File: src/rtl/serial_adder4.sv
// serial_adder4 -- bit-serial adder, one full-adder cell plus a carry flop.
//
// Operands are shifted out LSB first, one bit per clock. The sum bits are
// shifted into the MSB of an internal result register, so after WIDTH shifts
// the register holds the sum in normal bit order.
//
// Ports
//   Clock    in   system clock, rising edge
//   Reset_n  in   asynchronous active-low reset
//   Start    in   request, accepted in IDLE or DONE
//   A, B     in   [WIDTH-1:0] operands, captured on the accepting edge
//   Cin      in   carry-in, captured on the accepting edge
//   S        out  [WIDTH-1:0] registered sum, updated only at completion
//   Cout     out  registered final carry, updated only at completion
//   Busy     out  high while shifting
//   Done     out  one-cycle completion pulse
//
// state | meaning
// ------+---------------------------------------------------------
// IDLE  | waiting for Start
// SHIFT | one full-adder step per clock, WIDTH steps in total
// DONE  | result on S/Cout is new; Start here chains the next op

module serial_adder4 #(
    parameter int WIDTH = 4
) (
    input  logic             Clock,
    input  logic             Reset_n,
    input  logic             Start,
    input  logic [WIDTH-1:0] A,
    input  logic [WIDTH-1:0] B,
    input  logic             Cin,
    output logic [WIDTH-1:0] S,
    output logic             Cout,
    output logic             Busy,
    output logic             Done
);

    localparam int CW = (WIDTH > 1) ? $clog2(WIDTH) : 1;
    localparam logic [CW-1:0] CNT_LAST = CW'(WIDTH - 1);

    typedef enum logic [1:0] {
        IDLE  = 2'b00,
        SHIFT = 2'b01,
        DONE  = 2'b10
    } state_t;

    state_t           state_q, state_d;
    logic [WIDTH-1:0] a_q, a_d;
    logic [WIDTH-1:0] b_q, b_d;
    logic [WIDTH-1:0] res_q, res_d;
    logic             carry_q, carry_d;
    logic [CW-1:0]    cnt_q, cnt_d;
    logic [WIDTH-1:0] s_q, s_d;
    logic             cout_q, cout_d;

    logic             sum_bit;
    logic             carry_nxt;
    logic [WIDTH-1:0] res_shifted;

    assign sum_bit     = a_q[0] ^ b_q[0] ^ carry_q;
    assign carry_nxt   = (a_q[0] & b_q[0]) | (carry_q & (a_q[0] ^ b_q[0]));
    assign res_shifted = {sum_bit, res_q[WIDTH-1:1]};

    always_comb begin
        state_d = state_q;
        a_d     = a_q;
        b_d     = b_q;
        res_d   = res_q;
        carry_d = carry_q;
        cnt_d   = cnt_q;
        s_d     = s_q;
        cout_d  = cout_q;

        case (state_q)
            IDLE, DONE: begin
                if (Start) begin
                    a_d     = A;
                    b_d     = B;
                    res_d   = '0;
                    carry_d = Cin;
                    cnt_d   = '0;
                    state_d = SHIFT;
                end else begin
                    state_d = IDLE;
                end
            end
            SHIFT: begin
                a_d     = a_q >> 1;
                b_d     = b_q >> 1;
                res_d   = res_shifted;
                carry_d = carry_nxt;
                cnt_d   = cnt_q + CW'(1);
                if (cnt_q == CNT_LAST) begin
                    // Publish from the freshly shifted value so S never
                    // sees a partially built result.
                    s_d     = res_shifted;
                    cout_d  = carry_nxt;
                    cnt_d   = '0;
                    state_d = DONE;
                end
            end
            default: begin
                state_d = IDLE;
            end
        endcase
    end

    always_ff @(posedge Clock or negedge Reset_n) begin
        if (!Reset_n) begin
            state_q <= IDLE;
            a_q     <= '0;
            b_q     <= '0;
            res_q   <= '0;
            carry_q <= 1'b0;
            cnt_q   <= '0;
            s_q     <= '0;
            cout_q  <= 1'b0;
        end else begin
            state_q <= state_d;
            a_q     <= a_d;
            b_q     <= b_d;
            res_q   <= res_d;
            carry_q <= carry_d;
            cnt_q   <= cnt_d;
            s_q     <= s_d;
            cout_q  <= cout_d;
        end
    end

    assign S    = s_q;
    assign Cout = cout_q;
    assign Busy = (state_q == SHIFT);
    assign Done = (state_q == DONE);

endmodule

File: config.mk
export PLATFORM = asap7
export DESIGN_NAME = serial_adder4
export DESIGN_NICKNAME = d
export VERILOG_FILES = /design/src/rtl/serial_adder4.sv
export SDC_FILE = /design/constraint.sdc
export NUM_CORES = 1
export LEC_CHECK = 0
export BUFFER_PORTS_ARGS = -buffer_cell BUFx4_ASAP7_75t_R
export CORE_UTILIZATION = 51
export CORNER = BC
export CTS_BUF_LIST = BUFx16f_ASAP7_75t_R
export CTS_CLUSTER_SIZE = 8
export DETAILED_ROUTE_END_ITERATION = 8
export PLACE_DENSITY = 0.77
export SLEW_MARGIN = 15
export SYNTH_ARGS = -nofsm -noshare
export SYNTH_HDL_FRONTEND = slang
export SYNTH_SLANG_ARGS = --single-unit
File: constraint.sdc
# times in ps, capacitances in fF
create_clock -name Clock -period 130 [get_ports Clock]
set_input_delay 13 -clock Clock [delete_from_list [all_inputs] [get_ports Clock]]
set_output_delay 13 -clock Clock [all_outputs]
set_load 10 [all_outputs]
# --- Word level (Yosys, flattened, before mapping) ---
# Cells that the tools add are included.
totals:
  register_bits: 22
  input_bits: 12
  output_inout_bits: 7
  wordCells: 38
classes:
  n_addsub: 1
  n_eq_ne: 5
  n_mux: 14
  bitwise: 5
  n_reduce_logical: 5
ops:
  columns: ["cell", "count"]
  rows:
  - ["$pmux W4 S2", 3]
  - ["$mux W4", 3]
  - ["$pmux W2 S2", 2]
  - ["$mux W2", 3]
  - ["$eq A2 B2 Y1 const B", 2]
  - ["$reduce_and A2 Y1", 2]
  - ["$add A2 B1 Y2 const B", 1]
  - ["$and A1 B1 Y1", 2]
  - ["$eq A2 B1 Y1 const B", 1]
  - ["$logic_not A2 Y1", 1]
  - ["$mux W1", 2]
  - ["$ne A2 B1 Y1 const B", 1]
  - ["$ne A2 B2 Y1 const B", 1]
  - ["$pmux W1 S2", 1]
  - ["$reduce_bool A2 Y1", 1]
  - ["$reduce_or A2 Y1", 1]
  - ["$xor A1 B1 Y1", 2]
  - ["$or A1 B1 Y1", 1]

# --- Depth between registers and ports, before layout ---
# Gate-level depths: netlist of run 1.
logic_depth:
  depth_word: 4
  mapped_depth: 5
  depth_no_buf: 5

# --- Least setup slack after synthesis of run 1 ---
# OpenSTA, ideal clock, no wires.
synth_timing:
  kind: "reg-to-reg"
  start: "reg b_q[0]"
  end: "reg res_q[3]"
  setup_time_ps: 15.3
  arrival_time_ps: 132.5
  required_time_ps: 114.7
  setup_slack_ps: -17.8
  path_stages_with_launch: 6
  n_path_buf: 0
  period_less_slack_ps: 147.8
  cell_sequence: "DFFASRHQNx1 > INVx1 > FAx1 > AND2x2 > AO21x1 > OAI21x1"
synth_between:
  elab_chain_len: 3
synth_lines:
  columns: ["item", "line", "source"]
  rows:
  - ["start: declaration", "50", "logic [WIDTH-1:0] b_q, b_d;"]
  - ["start signal: assignment", "113", "b_q <= '0;"]
  - ["start signal: assignment", "122", "b_q <= b_d;"]
  - ["$xor A1 B1 Y1 (2 in a row)", "61", "assign sum_bit = a_q[0] ^ b_q[0] ^ carry_q;"]
  - ["$pmux W4 S2", "75", "case (state_q)"]
  - ["end signal: assignment", "123", "res_q <= res_d;"]
  - ["end: declaration", "51", "logic [WIDTH-1:0] res_q, res_d;"]
# Every way passes these cells.
# A chain may end at the register's enable or synchronous reset.

# --- Final worst setup path of run 1 ---
layout_timing:
  start: "reg a_q[0]"
  end: "reg res_q[3]"
layout_between:
  elab_chain_len: 3
layout_lines:
  columns: ["item", "line", "source"]
  rows:
  - ["start: declaration", "49", "logic [WIDTH-1:0] a_q, a_d;"]
  - ["start signal: assignment", "112", "a_q <= '0;"]
  - ["start signal: assignment", "121", "a_q <= a_d;"]
  - ["$xor A1 B1 Y1 (2 in a row)", "61", null]
  - ["$pmux W4 S2", "75", null]
# Every way passes these cells.

==> results of run 1 <==
-- power breakdown --
part / internal, mW / switching [mW] / total [mW] / leakage [nW]
sequential: 0.416 / 0.111 / 0.527 / 2.41
combinational: 0.683 / 0.577 / 1.26 / 12.6
clock: 0.213 / 0.0955 / 0.308 / 0.995
-- logic make-up after synthesis --
logic type	share of synthesized area
flops	0.465
simple gates	0.184
fa+ha+maj	0.0119
buf+inv	0.0955
compound gates	0.240
other cells	0.00256
-- state kept, by name, summed over array words and instances, names as in the netlist --
register / cells
Cout: 1
S: 4
a_q: 4
b_q: 4
carry_q: 1
cnt_q: 2
res_q: 3
state_q: 2
-- synthesized netlist by cell type, drive strengths merged --
| library cell | number |
|---|---|
| DFFASRHQN | 21 |
| INV | 19 |
| AO21 | 18 |
| AND2 | 13 |
| BUF | 8 |
| NAND2 | 8 |
| OA211 | 8 |
| AOI21 | 7 |
| AND4 | 5 |
| OR3 | 4 |
| NOR2 | 3 |
| OAI21 | 3 |
| AO32 | 2 |
| OA21 | 2 |
| AND3 | 1 |
| FA | 1 |
| OR4 | 1 |
| TIEHI | 1 |
-- timing repair --
item / 4_1_cts / 5_1_grt
setup endpoints to repair: 18 / 21
hold buffers: 1 / 0
endpoints found under the hold margin: 21 / 0
pin swaps: 13 / 7
gates cloned: 1 / 1
resized for setup: 26 / 11
setup buffers: 5 / 6
-- layer usage --
metal / routed length (um) / vias to the layer above / global-route usage / part of all wire
M5: 6 / 0 / 0.0189 / 0.017
M4: 37 / 8 / 0.0273 / 0.10
M3: 188 / 82 / 0.153 / 0.53
M6: 0 / 0 / 0 / 0
M7: 0 / - / 0 / 0
M2: 121 / 727 / 0.154 / 0.34
M1: - / 512 / - / -
-- area by class of cell --
type	count	area [um^2]	area share
inverters	19	0.948	0.0368
flip-flops and latches	21	7.96	0.309
clock buffers	3	0.962	0.0374
well taps	42	1.22	0.0476
multi-input cells	76	8.06	0.313
tie cells	21	0.919	0.0357
clock inverters	1	0.0437	0.00170
repair buffers	44	5.63	0.219
-- metrics by stage --
step	setup TNS, ps	hold slack, ps	instances	worst slack (ps)
2_1_floorplan	-15.1	-3.90	145	-15.1
3_3_place_gp	-35.3	22.3	211	-17.3
3_5_place_dp	-53.0	22.0	211	-23.3
4_1_cts	-174	2.96	221	-24.5
5_1_grt	-289	3.57	227	-30.4
6_report	-227	2.94	227	-28.0
-- path summary, 6_finish.rpt --
check / endpoint / from
max: res_q[3] / a_q[0]
min: Cout / Reset_n
max reg2reg: res_q[3] / a_q[0]
min reg2reg: S[2] / S[2]
max in group asynchronous: cnt_q[1] / Reset_n
min in group Clock: a_q[2] / A[2]
-- critical path, delay by kind of cell, from the launching register on --
family                   cells  cell delay [ps]
flip-flops                   1               42
AO/OA/AOI/OAI                2               27
adder cells (fa/ha/maj)      1               41
buffers and inverters        1               12
AND/OR/NAND/NOR              1               22
==> flow_summary_export.csv, run 1 <==
group,metric,value,unit
synth,ys_types,22,
floorplanning,ios,19,
cts,clk_path_buf_depth,2,
power,peakVddDrop,51.6,mV
layout,final_area,25.7,um^2
synth,avgSynthCellArea,0.137,um^2
global_routing,grt_pass1_wl,557,um
setup_path,startpoint_type,"flop",
setup_path,cp_slowest_cell,"DFFASRHQNx1",
setup_path,worstPathRequired,144,ps
layout,diodes,0,
power,total_power,2.09,mW
cts,root_buffer,"BUFx16f",
sta,post-route-min-period,158,ps
power,p_leak,16.0,nW
route,ant_nets,0,
power,power_density,81400,nW/um^2
route,drc_errors,0,
cts,path_clk_slew,8,ps
synth,ys_ff_latch,21,
place,io_buffers,18,
setup_path,r2r_setup_slack,-28,ps
sta,setup_viol,19,
sta,final_hold_viol_count,0,
setup_path,critPathMaxStageDelay,42,ps
setup_path,worstSetupPathType,"reg2reg",
sta,report.final.slew_viol_count,0,
floorplanning,die_x,7.79,um
place,place.gp.congestion,0.487,
floorplanning,initial_core_util,0.527,
synth,synth_top_cell_by_area,"DFFASRHQNx1",
hold_path,hold_class,"in2async",
sta,finalClockSkew,0.940,ps
layout,final_util,0.793,
setup_path,crit_path_cell_trace,"INVx2 -> FAx1 -> AND2x2 -> AO21x1 -> OAI21x1",
synth,synth_top_area_share,0.465,
sta,slew_headroom,0.872,
route,firstDrtPassIters,2,
setup_path,rr_worst_depth,5,
layout,final_cell_mix,"DFFASRHQNx1, TIEHIx1, AO21x1",
synth,syn_area,17.1,um^2
cts,cts_sinks,21,
sta,fin_ws,-28.0,ps
floorplanning,dieArea,60.7,um^2
cts,h-tree-depth,1,
floorplanning,rows,21,
sta,rsz0062_at_grt,"true",
route,routed_via_density,5.85,
route,routed_wirelength,353,um
outcome,violations,"negative setup slack",
layout,fin_nets,199,
place,dpl-instance-area,22.0,um^2
cts,insertion_delay,28,ps
route,vias,1329,
global_routing,grt_max_degree,22,
setup_path,crit_path_end_kind,"flop",
floorplanning,die_y,7.79,um
global_routing,grt_overflow,0,
sta,fin_crit_sh,1.22,
route,drt_iter0_drc,47,
synth,synth_seq_area_share,0.465,
route,wl_per_cell,1.56,um
layout,fillers,136,
setup_path,crit_fanout,2,
cts,cts_tree,"built",
setup_path,crit_arrival,172,ps
layout,syn_to_final_growth,50.6,%
sta,fmax,6.33,GHz
job,drv_cap,0,
outcome,outcome,"finished with violations",
floorplanning,core,32.5,um^2
global_routing,groute.usage.overall,0.0722,
global_routing,grt_pass1_vias,1276,
sta,tightest_slew,41.0,ps
place,hpwl,228,um
cts,cts_buffers,3,
synth,ys_warn_count,1,
layout,drive_gt1_frac,0.438,
synth,synthTopCellsByArea,"DFFASRHQNx1, AO21x1, AND2x2",
synth,syn_inst,125,
No activity file was read; power rests on OpenSTA's default activity.
==> inputs of run 2 (changes only) <==
--- a/config.mk
+++ b/config.mk
@@ -6,6 +6,7 @@
 export NUM_CORES = 1
 export LEC_CHECK = 0
+export ABC_AREA = 1
 export BUFFER_PORTS_ARGS = -buffer_cell BUFx4_ASAP7_75t_R
-export CORE_UTILIZATION = 51
+export CORE_UTILIZATION = 52
 export CORNER = BC
 export CTS_BUF_LIST = BUFx16f_ASAP7_75t_R
--- a/constraint.sdc
+++ b/constraint.sdc
@@ -3,3 +3,3 @@
 set_input_delay 13 -clock Clock [delete_from_list [all_inputs] [get_ports Clock]]
 set_output_delay 13 -clock Clock [all_outputs]
-set_load 10 [all_outputs]
+set_load 0.5 [all_outputs]
==> flow_summary_export.csv, run 2 <==
group,metric,value,unit
place,place_inst,222,
cts,clk_path_buf_depth,2,
layout,fillers,157,
sta,slew_headroom,0.874,
synth,synth_common_cells,"INVx1, DFFASRHQNx1, NAND2x1",
route,drt_iter0_drc,15,
floorplanning,ios,19,
layout,diodes,0,
synth,ys_async_sr_fraction,1.00,
route,drc_errors,0,
synth,yosysMostFrequentCell,"INVx1",
setup_path,worstPathRequired,144,ps
floorplanning,initial_core_util,0.553,
cts,cts_buffers,3,
route,routed_via_density,5.30,
power,power_density,71600,nW/um^2
cts,insertion_delay,29,ps
setup_path,startpoint_type,"flop",
sta,finalClockSkew,1.48,ps
floorplanning,die_x,7.98,um
outcome,outcome,"finished with violations",
global_routing,grt_pass1_wl,559,um
synth,ys_types,18,
sta,tightest_slew,40.5,ps
outcome,violations,"negative setup slack",
synth,synthXorXnorAreaFrac,0,
route,routed_wirelength,329,um
setup_path,crit_fanout,6,
sta,fmax,6.89,GHz
synth,ys_ff_latch,21,
synth,ys_warn_count,1,
power,p_leak,13.5,nW
sta,fin_crit_sh,1.12,
power,p_clk_frac,0.167,
floorplanning,core,33.7,um^2
layout,stdcell_count,234,
synth,synthAdderAreaFrac,0.0110,
sta,setup_viol,22,
sta,fin_tns_setup,-270,ps
synth,synth_seq_area_share,0.428,
route,wl_per_cell,1.41,um
global_routing,grt_pass1_vias,1266,
sta,rsz0062_at_grt,"true",
sta,final_hold_viol_count,0,
job,drv_cap,0,
power,seqPwrFrac,0.250,
synth,syn_area,18.6,um^2
cts,root_buffer,"BUFx16f",
setup_path,crit_arrival,160,ps
route,vias,1241,
setup_path,reg2reg_from,"state_q[0]",
cts,cts_sinks,21,
route,firstDrtPassIters,2,
synth,syn_inst,130,
layout,layout_commonest_cell,"INVx1",
power,combinationalPowerShare,0.583,
synth,avgSynthCellArea,0.143,um^2
place,hpwl,231,um
floorplanning,rows,21,
cts,h-tree-depth,1,
synth,synth-main-ff-cell,"DFFASRHQNx1",
cts,cts_tree,"built",
synth,synthTopCellsByArea,"DFFASRHQNx1, NAND3x1, NAND2x1",
synth,synth_compound_area_frac,0.0861,
synth,synth_comb_area_leader,"simple AND/OR/NAND/NOR gates",
sta,report.final.slew_viol_count,0,
hold_path,hold_class,"in2async",
place,place_ws,-12.5,ps
layout,drive_gt1_frac,0.297,
setup_path,crit_path_end_kind,"flop",
synth,synth_top_area_share,0.428,
sta,post-route-min-period,145,ps
global_routing,groute.usage.overall,0.0670,
floorplanning,dieArea,63.7,um^2
global_routing,grt_max_degree,22,
layout,final_cell_mix,"INVx1, DFFASRHQNx1, TIEHIx1",
floorplanning,die_y,7.98,um
layout,fin_nets,206,
power,switching_share,0.421,
route,ant_nets,0,
sta,fin_ws,-15.2,ps
synth,synth-simple-area-share,0.361,
layout,syn_to_final_growth,39.0,%
power,p_int,1.07,mW
global_routing,grt_overflow,0,
place,io_buffers,18,
synth,synth_top_cell_by_area,"DFFASRHQNx1",
power,power.switching,781,uW
layout,multi_input_area,8.84,um^2
place,place.gp.congestion,0.473,
power,peakVddDrop,20.7,mV
setup_path,worstSetupPathType,"reg2reg",
layout,register_area,7.96,um^2
cts,path_clk_slew,9,ps
setup_path,cp-startpoint,"state_q[0]",
run 2: cell type report:
type	count	area share
multi-input cells	74	0.341
clock inverters	1	0.00225
inverters	30	0.0558
repair buffers	42	0.173
flip-flops and latches	21	0.308
tie cells	21	0.0355
clock buffers	3	0.0372
well taps	42	0.0473
run 2: metrics by stage:
stage | cell area [um^2] | power [mW] | util | hold slack, ps
finish | 25.9 | 1.85 | 0.768 | 1.43
global route | 25.9 | 1.91 | 0.768 | 2.87
CTS | 25.7 | 1.82 | 0.762 | 2.69
detailed placement | 23.5 | 1.41 | 0.699 | 21.7
global placement | 23.5 | 1.39 | 0.699 | 22.2
floorplan | 19.5 | 1.19 | - | -3.90
run 2: cell families after synthesis:
family / after synthesis
adder cells (fa/ha/maj): 1
AND/OR/NAND/NOR: 59
other: 1
AO/OA/AOI/OAI: 14
buffers and inverters: 34
flip-flops: 21
run 2: critical path, cell delays in order, from the launching register on:
cell,delay [ps]
DFFASRHQNx1,44
BUFx6f,18
INVx5,6
BUFx6f,12
NAND2x2,9
BUFx6f,15
NAND2x2,12
OAI21x1,12
run 2: path summary, 6_finish.rpt:
kind / slack, ps / to / cells past startpoint
max in group asynchronous: 117 / carry_q / 2
max: -15 / res_q[3] / 7
min in group Clock: 3 / a_q[3] / 3
max reg2reg: -15 / res_q[3] / 7
min reg2reg: 39 / res_q[2] / 1
min: 1 / Cout / 2
run 2: power groups by stage:
stage / Clock, mW / Combinational (mW) / Sequential [mW]
finish: 0.310 / 1.08 / 0.463
global route: 0.317 / 1.13 / 0.469
CTS: 0.309 / 1.05 / 0.462
detailed placement: 0 / 0.935 / 0.470
global placement: 0 / 0.920 / 0.467
floorplan: 0 / 0.722 / 0.469
run 2: repair_timing:
item,4_1_cts,5_1_grt
gates cloned,0,0
resized for setup,8,4
hold buffers,1,0
endpoints found under the setup margin,21,23
pin swaps,4,3
setup buffers,7,0
hold endpoints to repair,21,0
run 2: per-layer routing:
layer,vias to the layer above,part of all wire,wire length [um],track usage
M1,487,-,-,-
M2,672,0.35,115,0.145
M3,67,0.52,171,0.136
M4,15,0.088,29,0.0196
M5,0,0.036,12,0.0279
M6,0,0,0,0
M7,-,0,0,0
==> inputs of run 3 (changes only) <==
- GPL_TIMING_DRIVEN: unset -> 0
- clock period: 130 -> 120 ps (I/O delays scaled with it)
==> flow_summary_export.csv, run 3 (synthesis results as in run 2) <==
group,metric,value,unit
route,routed_wirelength,301,um
layout,final_util,0.758,
setup_path,worstPathRequired,134,ps
setup_path,worstSetupPathType,"reg2reg",
layout,fillers,177,
cts,insertion_delay,28,ps
setup_path,cp_top_family,"buffers and inverters",
setup_path,critPathMaxStageDelay,44,ps
sta,slew_headroom,0.864,
layout,drive_gt1_frac,0.274,
power,seqPwrFrac,0.253,
floorplanning,die_x,7.98,um
hold_path,hold_class,"in2async",
setup_path,crit_path_end_kind,"flop",
cts,path_clk_slew,9,ps
sta,fin_tns_setup,-590,ps
cts,root_buffer,"BUFx16f",
floorplanning,ios,19,
setup_path,crit_arrival,166,ps
place,hpwl,206,um
setup_path,startpoint_type,"flop",
cts,cts_sinks,21,
global_routing,groute.usage.overall,0.0622,
sta,fin_ws,-31.4,ps
layout,diodes,0,
power,peakVddDrop,23.5,mV
outcome,outcome,"finished with violations",
global_routing,grt_max_degree,22,
global_routing,grt_pass1_wl,519,um
sta,post-route-min-period,151,ps
route,routed_via_density,5.19,
sta,fin_crit_sh,1.26,
route,drc_errors,0,
route,ant_nets,0,
power,switching_share,0.411,
cts,cts_buffers,3,
setup_path,cp_slowest_cell,"DFFASRHQNx1",
route,drt_iter0_drc,4,
floorplanning,initial_core_util,0.553,
sta,report.final.slew_viol_count,0,
setup_path,crit_path_cell_trace,"BUFx12 -> BUFx12f -> INVx5 -> NAND2x2 -> BUFx6f -> NAND3x1 -> NAND2x1",
power,combinationalPowerShare,0.581,
floorplanning,rows,21,
power,total_power,2.01,mW
layout,syn_to_final_growth,37.0,%
place,place.gp.congestion,0.470,
cts,cts_tree,"built",
floorplanning,dieArea,63.7,um^2
job,drv_cap,0,
layout,layout_commonest_cell,"INVx1",
sta,setup_viol,23,
sta,finalClockSkew,1.42,ps
setup_path,crit_fanout,5,
global_routing,grt_overflow,0,
power,power.switching,828,uW
floorplanning,die_y,7.98,um
sta,fmax,6.60,GHz
global_routing,grt_pass1_vias,1196,
cts,h-tree-depth,1,
place,place_ws,-29.6,ps
layout,final_cell_mix,"INVx1, DFFASRHQNx1, TIEHIx1",
route,vias,1184,
layout,fin_nets,200,
power,p_clk_frac,0.165,
power,p_int,1.19,mW
cts,clk_path_buf_depth,2,
outcome,violations,"negative setup slack",
sta,rsz0062_at_grt,"true",
setup_path,critPathBufInv,4,
power,power_density,79000,nW/um^2
power,p_leak,13.0,nW
floorplanning,core,33.7,um^2
sta,tightest_slew,43.5,ps
place,io_buffers,18,
route,wl_per_cell,1.32,um
route,firstDrtPassIters,2,
sta,final_hold_viol_count,0,
run 3: cell count changes in the layout (fill, tap and decap cells not counted), sizes merged:
cell	previous run	this run
BUF	45	39
run 3: final timing paths:
| path | start | end | slack [ps] | cells after the start |
|---|---|---|---|---|
| worst min-delay path | Reset_n | S[0] | 1 | 2 |
| max in group asynchronous | Reset_n | a_q[2] | 105 | 2 |
| worst max register to register | state_q[0] | a_q[2] | -31 | 7 |
| worst max-delay path | state_q[0] | a_q[2] | -31 | 7 |
| worst min register to register | res_q[3] | res_q[3] | 38 | 1 |
| min in group Clock | A[3] | a_q[3] | 3 | 3 |
run 3: stage by stage:
| step | hold WS (ps) | cells | area, um^2 |
|---|---|---|---|
| 6_report | 1.24 | 228 | 25.5 |
| 5_1_grt | 2.12 | 228 | 25.5 |
| 4_1_cts | 2.10 | 227 | 25.3 |
| 3_5_place_dp | 21.0 | 210 | 22.6 |
| 3_3_place_gp | 21.3 | 210 | 22.6 |
| 2_1_floorplan | -4.90 | 150 | 19.5 |
run 3: metal layers:
| layer | vias to the layer above | routed length (um) | global-route usage |
|---|---|---|---|
| M6 | 0 | 0 | 0 |
| M5 | 0 | 11 | 0.0212 |
| M7 | - | 0 | 0 |
| M3 | 57 | 154 | 0.129 |
| M1 | 476 | - | - |
| M2 | 637 | 108 | 0.133 |
| M4 | 14 | 27 | 0.0209 |
run 3: power by group through the flow:
| stage | clock network, mW | registers, mW | logic [mW] |
|---|---|---|---|
| 2_1_floorplan | 0 | 0.508 | 0.786 |
| 3_3_place_gp | 0 | 0.512 | 0.917 |
| 3_5_place_dp | 0 | 0.515 | 0.927 |
| 4_1_cts | 0.337 | 0.509 | 1.14 |
| 5_1_grt | 0.346 | 0.517 | 1.22 |
| 6_report | 0.333 | 0.510 | 1.17 |
run 3: cell type report:
cell class | instances | area [um^2] | area share
multi-input cells | 74 | 8.65 | 0.339
flip-flops and latches | 21 | 7.96 | 0.312
repair buffers | 32 | 3.57 | 0.140
inverters | 30 | 1.50 | 0.0589
well taps | 42 | 1.22 | 0.0480
clock buffers | 3 | 0.962 | 0.0377
tie cells | 21 | 0.919 | 0.0360
plain buffers | 4 | 0.671 | 0.0263
clock inverters | 1 | 0.0583 | 0.00229
run 3: worst reg2reg max path: stages, from the launching register on:
cell         delay (ps)
DFFASRHQNx1          44
BUFx12               22
BUFx12f              12
INVx5                 5
NAND2x2              15
BUFx6f               20
NAND3x1              10
NAND2x1               8
run 3: repair_timing:
item | in CTS | in global routing
endpoints found under the hold margin | 21 | 0
setup buffers | 10 | 1
hold buffers | 1 | 0
setup endpoints to repair | 23 | 23
cloned | 2 | 0
gates resized for setup | 16 | 3
pin swaps | 2 | 4
